==> src/rtl/dest_scoreboard.sv <==
// Tracks in-flight destination registers through EX..WB and flags RAW hazards for decode.
// Latency: stall/busy are combinational from inputs; a write reaches wb_* DEPTH edges after issue.
// Backpressure: stall holds decode; freeze holds every slot; a hazard drains older slots and inserts a bubble.
module dest_scoreboard #(
  parameter int DEPTH     = 3,
  parameter int WB_BYPASS = 1,
  parameter int CNT_W     = 16
) (
  input  logic             clk,
  input  logic             rst,
  input  logic             id_valid,
  input  logic             id_wr,
  input  logic [2:0]       id_rd,
  input  logic [2:0]       id_rs,
  input  logic             id_rs_en,
  input  logic [2:0]       id_rt,
  input  logic             id_rt_en,
  input  logic             freeze,
  input  logic             flush,
  output logic             stall,
  output logic [7:0]       busy,
  output logic             wb_valid,
  output logic [2:0]       wb_rd,
  output logic [CNT_W-1:0] stall_count
);

  // WB is left out of the hazard window when the register file writes before it reads.
  localparam int CHK = (WB_BYPASS != 0) ? DEPTH - 1 : DEPTH;

  logic [DEPTH-1:0] slot_v;
  logic [2:0]       slot_rd [DEPTH];
  logic             hazard;
  logic             issue;

  // Pending-register mask over the checked slots.
  always_comb begin
    busy = '0;
    for (int k = 0; k < CHK; k++) begin
      if (slot_v[k]) busy[slot_rd[k]] = 1'b1;
    end
  end

  // RAW hazard on either enabled source; a freeze also stalls decode.
  always_comb begin
    hazard = id_valid && ((id_rs_en && busy[id_rs]) || (id_rt_en && busy[id_rt]));
    stall  = hazard || freeze;
    issue  = id_valid && id_wr && !hazard && !flush && !freeze;
  end

  // Shift pending writes toward WB; slot 0 takes the new write or a bubble.
  always_ff @(posedge clk or posedge rst) begin
    if (rst) begin
      slot_v <= '0;
      for (int k = 0; k < DEPTH; k++) slot_rd[k] <= 3'd0;
    end else if (!freeze) begin
      for (int k = 1; k < DEPTH; k++) begin
        slot_v[k]  <= slot_v[k-1];
        slot_rd[k] <= slot_rd[k-1];
      end
      slot_v[0]  <= issue;
      slot_rd[0] <= issue ? id_rd : 3'd0;
    end
  end

  // Saturating count of cycles lost to hazards (freeze cycles are not counted).
  always_ff @(posedge clk or posedge rst) begin
    if (rst) begin
      stall_count <= '0;
    end else if (hazard && !freeze && !(&stall_count)) begin
      stall_count <= stall_count + 1'b1;
    end
  end

  // Retiring destination comes straight from the WB slot register.
  always_comb begin
    wb_valid = slot_v[DEPTH-1];
    wb_rd    = slot_rd[DEPTH-1];
  end

endmodule

==> config.mk <==
export PLATFORM = asap7
export DESIGN_NAME = dest_scoreboard
export DESIGN_NICKNAME = d
export VERILOG_FILES = /design/src/rtl/dest_scoreboard.sv
export SDC_FILE = /design/constraint.sdc
export NUM_CORES = 1
export LEC_CHECK = 0
export BUFFER_PORTS_ARGS = -buffer_cell BUFx2_ASAP7_75t_R
export CAP_MARGIN = 0
export CORE_MARGIN = 0.5
export CORE_UTILIZATION = 53
export CORNER = BC
export DETAILED_ROUTE_END_ITERATION = 8
export GPL_TIMING_DRIVEN = 0
export PLACE_DENSITY = 0.84
export SLEW_MARGIN = 5
export SYNTH_ARGS = -nofsm -noshare
export SYNTH_HDL_FRONTEND = slang
export SYNTH_SLANG_ARGS = --single-unit
==> constraint.sdc <==
# times in ps, capacitances in fF
create_clock -name clk -period 320 [get_ports clk]
set_input_delay 64 -clock clk [delete_from_list [all_inputs] [get_ports clk]]
set_output_delay 64 -clock clk [all_outputs]
set_load 2 [all_outputs]
-- Word-level counts from Yosys, hierarchy flattened
Cells that the tools add are included.
- input port bits: 17
- logic and storage cells: 42
- register bits: 28
- muxes and demuxes: 11
- $lt $le $gt $ge: 6
- $add $sub $neg: 1
- bitwise logic cells: 1
- reductions and logical operators: 18
- operators by type and width (cell ; number):
    adder 16 x 1 -> 16 bit (second input constant) ; 1
    less-than comparator 3 x 4 -> 1 bit (second input constant) ; 4
    2-to-1 mux 8 bit ; 2
    AND reduction 16 bit ; 1
    logical AND 1 bit ; 11
    OR 8 bit ; 1
    binary-select mux 1 bit (select 3 bit) ; 2
    demux 1 bit (select 3 bit) ; 2
    >= comparator 3 x 1 -> 1 bit (second input constant) ; 2
    zero test 1 bit ; 4
    2-to-1 mux 1 bit ; 4
    2-to-1 mux 3 bit ; 1
    logical OR 1 bit ; 2

-- Logic depth before layout (Yosys ltp)
Gate-level depths: netlist (run 1).
- depth after elaboration: 17
- gate-level depth with buffers: 11

-- Least setup slack after synthesis (run 1)
No wires, ideal clock.
- kind: input to output
- from: in id_rt[0]
- to: out stall
- arrival: 232.8 ps
- data required time: 256.0 ps
- path buffers: 3
- stages: 9
- slack: 23.2 ps
- cells stage by stage: BUFx2 > INVx1 > AO21x1 > OAI21x1 > AO32x1 > OR4x1 > BUFx2 > BUFx2 > AO21x1
- word-level cells in the longest chain between the ends: 6
- ends and longest elaborated chain (item ; line ; source):
    from (decl) ; 16 ; input logic [2:0] id_rt,
    binary-select mux 1 bit (select 3 bit) ; 45 ; hazard = id_valid && ((id_rs_en && busy[id_rs]) || (id_rt_en && busy[id_rt]));
    2-to-1 mux 1 bit (not written as such) ; 45 ;
    logical AND 1 bit ; 45 ;
    logical OR 1 bit ; 45 ;
    logical AND 1 bit ; 45 ;
    logical OR 1 bit ; 46 ; stall = hazard || freeze;
    to (decl) ; 20 ; output logic stall,
No other way between the ends. The select of a mux whose other input is x is not followed.

-- Final worst setup path (run 1)
- from: reg slot_v[1]
- to: out stall
- word-level cells in the longest chain between the ends: 7
- elaborated cells between the ends (all ways): 10
- ends and longest elaborated chain (item ; line ; source):
    from (decl) ; 30 ; logic [DEPTH-1:0] slot_v;
    from (signal, indexed assignment) ; 57 ; slot_v[k] <= slot_v[k-1];
    2-to-1 mux 8 bit (*) ; 39 ; if (slot_v[k]) busy[slot_rd[k]] = 1'b1;
    binary-select mux 1 bit (select 3 bit) ; 45 ;
    2-to-1 mux 1 bit (not written as such) ; 45 ;
    logical AND 1 bit ; 45 ;
    logical OR 1 bit (*) ; 45 ;
    logical AND 1 bit (*) ; 45 ;
    logical OR 1 bit (*) ; 46 ;
Every way passes the cells marked *; elsewhere a longest branch is shown, timed or not. The select of a mux whose other input is x is not followed.

==> results.tsv, run 1 <==
metric	value	unit
status	finished clean	
wl_per_cell	1.53	µm
place_ws	-2.43	ps
min_path_type	input pin to flop	
place_inst	327	
wl_m3	277	µm
dieHeight	8.11	µm
sequentialPowerShare	0.465	
core_area	49.7	µm²
grt_pass1_vias	1984	
place.gp.congestion	0.540	
whs_path_depth	2	
dp_hpwl	394	µm
wirelength_m2	169	µm
whs	32.6	ps
overflow	0	
period_share	0.955	
grt_max_degree	29	
leakagePower	18.7	nW
routed_wl	517	µm
ir_drop	3.11	mV
crit_type	flop to primary output	
min_period	306	ps
r2r_cells	8	
p_switching	0.000196	W
cts_root_buf	BUFx2	
layoutNonFillerInstCount	338	
die_w	8.11	µm
fmax	3270	MHz
clkPwrFrac	0.114	
cts.sinks	28	
area_growth	26.3	%
slew-limit-headroom	0.454	
end_kind	primary output	
antenna_cells	0	
comb_power_share	0.421	
drive_above_1_share	0.353	
yosys.area.top_type	DFFASRHQNx1	
switching_share	0.395	
yosysSeqAreaShare	0.396	
grt.total_usage	0.0977	
clkTransAtPathRegs	36	ps
fin_util	0.682	
hold_viol	0	
clk_latency	39	ps
syn_inst	204	
arrival	242	ps
vias	2186	
cts_max_level	1	
synth_seq_cells	28	
worst_slew_pin_slew	175	ps
rows	26	
placement.io_buffers	44	
cts_buffer_depth	2	
avgSynthCellArea	0.132	µm²
die_area	65.8	µm²
drt_drc_violations_left	0	
cap_viol_max_count	0	
worst_slack	14.4	ps
cp-start-kind	flop	
synth_top_area_share	0.396	
p_int	0.000301	W
synth.area.top_cells	DFFASRHQNx1 40%, INVx1 7.2%, XNOR2x1 6.5%	
grt_pass1_wl	827	µm
synth_area	26.8	µm²
synthFlopType	DFFASRHQNx1	
placed_cell_area	32.7	µm²
final_max_slew_viol_count	0	
synth_cell_type_count	30	
async_flop_share	1.00	
finish.instance_area	33.9	µm²
rsz0062_at_grt	false	
yosysWarningCount	1	
cts_buffers	3	
post_drt_via_cell_ratio	6.47	
cts_tree	done	
ctsHoldBuffers	0	
layout.nets	304	
worstPathRequired	256	ps
yosysMostFrequentCell	INVx1	
first_pass_iters	4	
ant_nets	0	
start_util	0.540	
drtIter0Drc	37	
setup_viol	0	
io_pins	46	
p_per_area	14700	nW/µm²
synthTopCellsByCount	44 x INVx1, 28 x DFFASRHQNx1, 16 x NAND2x1	
skew	4.34	ps
wl_m4	44	µm
cp_max_fo	5	
-- final timing paths --
| kind | slack (ps) | endpoint | start |
|---|---|---|---|
| worst max-delay path | 14 | stall | slot_v[1] |
| max in group asynchronous | 226 | slot_v[0] | rst |
| worst max register to register | 35 | stall_count[4] | stall_count[2] |
| min in group asynchronous | 61 | wb_rd[2] | rst |
| worst min register to register | 43 | stall_count[3] | stall_count[3] |
| worst min-delay path | 33 | slot_rd[8] | id_rd[2] |
-- logic make-up (layout without fill, tap and decap cells) --
logic type | count (synthesis) | in the layout | synth area share
buf+inv | 57 | 112 | 0.110
compound gates | 26 | 26 | 0.114
xor+xnor | 14 | 14 | 0.0891
other cells | 1 | 28 | 0.00163
flops | 28 | 28 | 0.396
simple gates | 78 | 78 | 0.290
-- metrics by stage --
stage	total power, W	TNS [ps]
2_1_floorplan	0.000373	0
3_3_place_gp	0.000435	-1.23
3_5_place_dp	0.000439	-2.43
4_1_cts	0.000496	0
5_1_grt	0.000511	0
6_report	0.000496	0
-- power by group through the flow --
stage	Combinational, W	Clock [W]	Sequential, W
after floorplan	0.000145	0	0.000228
after global placement	0.000201	0	0.000234
after detailed placement	0.000204	0	0.000236
after CTS	0.000209	0.0000568	0.000231
after global routing	0.000216	0.0000602	0.000234
final	0.000209	0.0000567	0.000231
-- cells in the final DEF, fill, tap and decap left out, types with 5 or more instances in the layout --
cell	instances
AND3x1	5
INVx1	41
NOR2x1	7
BUFx3	10
XNOR2x1	10
BUFx2	54
OR4x1	8
NAND2x1	16
OR2x2	6
DFFASRHQNx1	28
OA21x2	8
AND5x1	7
AND4x1	13
TIEHIx1	28
-- area by class of cell --
cell class	instances	area, µm²
Fill cell	270	15.8
Multi-Input combinational cell	118	13.2
Sequential cell	28	10.6
Timing Repair Buffer	53	4.05
Inverter	44	1.97
Tap cell	52	1.52
Tie cell	28	1.22
Buffer	11	0.977
Clock buffer	3	0.219
Clock inverter	1	0.0729
-- flip-flops by register name, summed over array words and instances, names as in the netlist --
| register | flops |
|---|---|
| slot_rd | 6 |
| stall_count | 16 |
| wb_rd | 3 |
| slot_v | 3 |
-- what timing repair did --
item | CTS | global route
setup endpoints to repair | 1 | 1
setup buffers | 6 | 3
gates cloned | 0 | 0
gates resized for setup | 7 | 4
pin swaps | 1 | 9
endpoints found under the hold margin | 0 | 0
-- layer usage --
layer | vias to the layer above | track usage | share of wire
M6 | 0 | 0 | 0
M5 | 0 | 0.0381 | 0.048
M4 | 42 | 0.0257 | 0.085
M7 | - | 0 | 0
M2 | 1200 | 0.198 | 0.33
M1 | 807 | - | -
M3 | 137 | 0.213 | 0.54
-- worst max-delay path, cell delays in order, from the launching register on --
cell and delay, ps:
DFFASRHQNx1 57, OR2x2 25, OA33x2 35, NAND3x1 14
AND4x1 23, OR4x1 16, AO21x1 15, BUFx2 15
(Power assumes the default switching activity.)
==> run 2: changes to the inputs <==
==> constraint.sdc (replaced) <==
# times in ps, capacitances in fF
create_clock -name clk -period 392 [get_ports clk]
set_input_delay 78.4 -clock clk [delete_from_list [all_inputs] [get_ports clk]]
set_output_delay 78.4 -clock clk [all_outputs]
set_load 2 [all_outputs]
==> run 2 against run 1 <==
  * Clock power fell by 19%
  * Die area did not move
  * Cell count fell by 2.1%
  * Critical endpoint unchanged
  * Largest power group unchanged
==> results.tsv, run 2 (synthesized netlist as in run 1, its figures left out) <==
metric	value	unit
clkTransAtPathRegs	36	ps
comb_power_share	0.415	
io_pins	46	
fill_cells	277	
routed_wl	504	µm
cts_root_buf	BUFx2	
worst_slew_pin_slew	173	ps
grt.total_usage	0.0979	
tns	0	ps
fmax	2640	MHz
grt_pass1_vias	1991	
die_w	8.11	µm
area_growth	23.1	%
reg_top3	stall_count: 16 flops, slot_rd: 6 flops	
r2r_cells	9	
cp_slowest_stage_delay	60	ps
cts.repair.resized	0	
period_share	0.966	
drt_drc_violations_left	0	
rows	26	
timing.critical_path.mode_cell	BUFx2	
placed_cell_area	32.7	µm²
slew-limit-headroom	0.459	
antenna_cells	0	
dp_hpwl	394	µm
cp_slowest_cell	DFFASRHQNx1	
whs_path_depth	1	
dieHeight	8.11	µm
crit_type	flop to primary output	
clkPwrFrac	0.114	
layout.nets	297	
multiInputGateArea	13.2	µm²
setup_viol	0	
max_flop_register	stall_count	
post_drt_via_cell_ratio	6.40	
cap_viol_max_count	0	
skew	3.90	ps
cts_tree	done	
path_cells	INVx1, OA33x2, AO32x1, NOR3x1, OR4x1, BUFx2, BUFx2, AO21x1, BUFx2	
switching_share	0.395	
overflow	0	
p_switching	0.000158	W
rsz0062_at_grt	false	
end_kind	primary output	
worstPathRequired	314	ps
grt_max_degree	29	
grt_pass1_wl	831	µm
whs	42.5	ps
cts_buffer_depth	2	
cts.sinks	28	
sequentialPowerShare	0.471	
min_period	379	ps
p_int	0.000242	W
die_area	65.8	µm²
cts_buffers	3	
min_path_type	flop to flop	
core_area	49.7	µm²
place.gp.congestion	0.540	
start_util	0.540	
cts_max_level	1	
mostFrequentLayoutCell	BUFx2	
drtIter0Drc	34	
status	finished clean	
final_cell_mix	59 x BUFx2, 44 x INVx1, 28 x DFFASRHQNx1, 28 x TIEHIx1, 16 x NAND2x1	
first_pass_iters	4	
drive_above_1_share	0.326	
regArea	10.6	µm²
arrival	300	ps
place_inst	327	
clk_latency	39	ps
final_max_slew_viol_count	0	
ant_nets	0	
placement.io_buffers	44	
layoutNonFillerInstCount	331	
cp_max_fo	10	
hold_viol	0	
largest_reg_flops	16	
finish.instance_area	33.0	µm²
ctsHoldBuffers	0	
p_per_area	12100	nW/µm²
vias	2118	
wl_per_cell	1.52	µm
postCtsSetupBuffers	0	
ir_drop	2.51	mV
leakagePower	17.5	nW
cp-start-kind	flop	
run 2: cell types whose count changed in the layout (fill, tap and decap cells not counted), sizes merged:
| cell | change |
|---|---|
| BUF | -7 |
run 2: layer usage:
layer / GRT usage / vias to the layer above / wire length [µm]
M7: 0 / - / 0
M6: 0 / 0 / 0
M5: 0.0413 / 0 / 28
M4: 0.0257 / 41 / 44
M3: 0.209 / 141 / 265
M2: 0.201 / 1143 / 166
M1: - / 793 / -
run 2: stage by stage:
step,power [W],utilization,setup WS [ps]
detailed placement,0.000358,0.659,40.8
global route,0.000413,0.665,3.21
global placement,0.000355,0.659,42.0
finish,0.000401,0.665,13.2
CTS,0.000402,0.665,15.6
floorplan,0.000305,-,66.4
run 2: power by group through the flow:
stage | Clock, W | Combinational [W] | Sequential [W]
detailed placement | 0 | 0.000166 | 0.000192
global placement | 0 | 0.000164 | 0.000191
CTS | 0.0000464 | 0.000167 | 0.000189
floorplan | 0 | 0.000118 | 0.000186
finish | 0.0000457 | 0.000166 | 0.000189
global route | 0.0000492 | 0.000173 | 0.000191
run 2: final cells by class:
class	instances	share of cell area
multi-input cells	118	0.400
flip-flops and latches	28	0.321
repair buffers	44	0.0971
inverters	44	0.0583
well taps	52	0.0459
tie cells	28	0.0371
plain buffers	13	0.0309
clock buffers	3	0.00662
clock inverters	1	0.00221
run 2: final timing paths:
kind                                 from        endpoint  slack [ps]
max in group asynchronous             rst  stall_count[9]         284
max                            slot_rd[6]           stall          13
min in group asynchronous             rst        wb_rd[2]          76
min                        stall_count[3]  stall_count[3]          42
min reg2reg                stall_count[3]  stall_count[3]          42
max reg2reg                     slot_v[1]  stall_count[8]         105
run 2: worst max-delay path, delay by kind of cell (launching register included):
| family | cells | cell delay [ps] |
|---|---|---|
| buffers and inverters | 4 | 90 |
| AOI/OAI and AO/OA | 3 | 71 |
| DFF | 1 | 60 |
| and+or+nand+nor | 2 | 38 |
==> run 3: changes to the inputs <==
--- a/config.mk
+++ b/config.mk
@@ -13,6 +13,7 @@
 export DETAILED_ROUTE_END_ITERATION = 8
 export GPL_TIMING_DRIVEN = 0
 export PLACE_DENSITY = 0.84
+export REMOVE_ABC_BUFFERS = 1
 export SLEW_MARGIN = 5
 export SYNTH_ARGS = -nofsm -noshare
 export SYNTH_HDL_FRONTEND = slang
==> run 3 against run 2 <==
  * Utilization is 1.7 points lower
  * Sequential share of layout area is 0.84 points higher
  * Clock skew is 0.061 ps lower
  * Sequential power hardly changed
  * Critical path depth is 2 lower
  * Non-clock buffer count is 12 lower
  * Critical path type unchanged
  * Largest power group unchanged
==> results.tsv, run 3 (synthesized netlist as in run 1, its figures left out) <==
metric	value	unit
cp-start-kind	flop	
rsz0062_at_grt	false	
vias	2046	
crit_type	flop to primary output	
min_period	374	ps
area_growth	19.9	%
final_cell_mix	48 x BUFx2, 44 x INVx1, 28 x DFFASRHQNx1, 28 x TIEHIx1, 16 x NAND2x1	
reg_top3	stall_count: 16 flops, slot_rd: 6 flops	
min_path_type	flop to flop	
layout.nets	285	
grt_max_degree	29	
worstPathRequired	314	ps
antenna_cells	0	
cts_max_level	1	
slew-limit-headroom	0.460	
placement.io_buffers	45	
final_max_slew_viol_count	0	
tns	0	ps
ctsHoldBuffers	0	
wl_per_cell	1.49	µm
drt_drc_violations_left	0	
r2r_slack	100	ps
largest_reg_flops	16	
hold_viol	0	
core_area	49.7	µm²
place.gp.congestion	0.555	
die_area	65.8	µm²
worst_slew_pin_slew	173	ps
period_share	0.953	
drtIter0Drc	36	
setup_viol	0	
cts.repair.resized	0	
cap_viol_max_count	0	
fmax	2680	MHz
ant_nets	0	
first_pass_iters	2	
dieHeight	8.11	µm
rows	26	
arrival	295	ps
io_pins	46	
cts.sinks	28	
die_w	8.11	µm
cts_buffers	3	
status	finished clean	
drive_above_1_share	0.296	
dp_hpwl	370	µm
grt_pass1_vias	2004	
ir_drop	2.32	mV
cp_max_fo	19	
skew	3.84	ps
postCtsSetupBuffers	0	
overflow	0	
cts_tree	done	
post_drt_via_cell_ratio	6.41	
cts_buffer_depth	2	
leakagePower	16.7	nW
max_flop_register	stall_count	
grt_pass1_wl	821	µm
end_kind	primary output	
routed_wl	475	µm
grt.total_usage	0.0933	
whs	42.8	ps
start_util	0.540	
clk_latency	38	ps
cts_root_buf	BUFx2	
p_per_area	12600	nW/µm²
clkTransAtPathRegs	34	ps
mostFrequentLayoutCell	BUFx2	
-- run 3: changes by cell type in the layout (fill, tap and decap cells not counted) --
cell,change
BUFx8,+1
BUFx6f,-1
BUFx2,-11
INVx3,-1
-- run 3: worst max-delay path: stages, from the launching register on --
cell and delay (ps):
DFFASRHQNx1 64, INVx1 22, OA33x2 26, AO32x1 22
NOR3x1 11, OR4x1 64, AO21x1 27, BUFx2 16
-- run 3: worst paths after layout --
path,startpoint,to,cells past startpoint
hold / removal,stall_count[3],stall_count[3],1
min in group asynchronous,rst,wb_rd[0],2
hold reg to reg,stall_count[3],stall_count[3],1
max in group asynchronous,rst,slot_v[0],2
setup reg to reg,stall_count[2],stall_count[9],7
setup / recovery,slot_rd[3],stall,7
-- run 3: per-stage QoR --
step           instance area (µm²)  utilization  setup WS (ps)  total power [W]  instances
2_1_floorplan                 27.0            -           92.3         0.000299        218
3_3_place_gp                  31.8        0.640           46.5         0.000351        315
3_5_place_dp                  31.8        0.640           45.0         0.000353        315
4_1_cts                       32.2        0.648           20.4         0.000405        319
5_1_grt                       32.2        0.648           9.08         0.000418        319
6_report                      32.2        0.648           18.3         0.000404        319
-- run 3: metal layers --
metal	GRT usage	vias to the layer above	routed length [µm]
M4	0.0213	30	43
M2	0.207	1129	168
M7	0	-	0
M3	0.204	120	248
M5	0.0190	0	14
M6	0	0	0
M1	-	767	-
-- run 3: final cells by class --
class                      instances  area, µm²
multi-input combinational        118       13.2
tie                               28       1.22
fill                             291       17.5
timing repair buffer              45       3.28
tap                               52       1.52
clock buffer                       4      0.394
sequential                        28       10.6
inverter                          44       1.92
-- run 3: report_power, final --
group	internal [W]	leakage, nW	switching [W]
logic	0.0000827	13.1	0.0000777
registers	0.000145	3.33	0.0000456
clock network	0.0000221	0.283	0.0000317
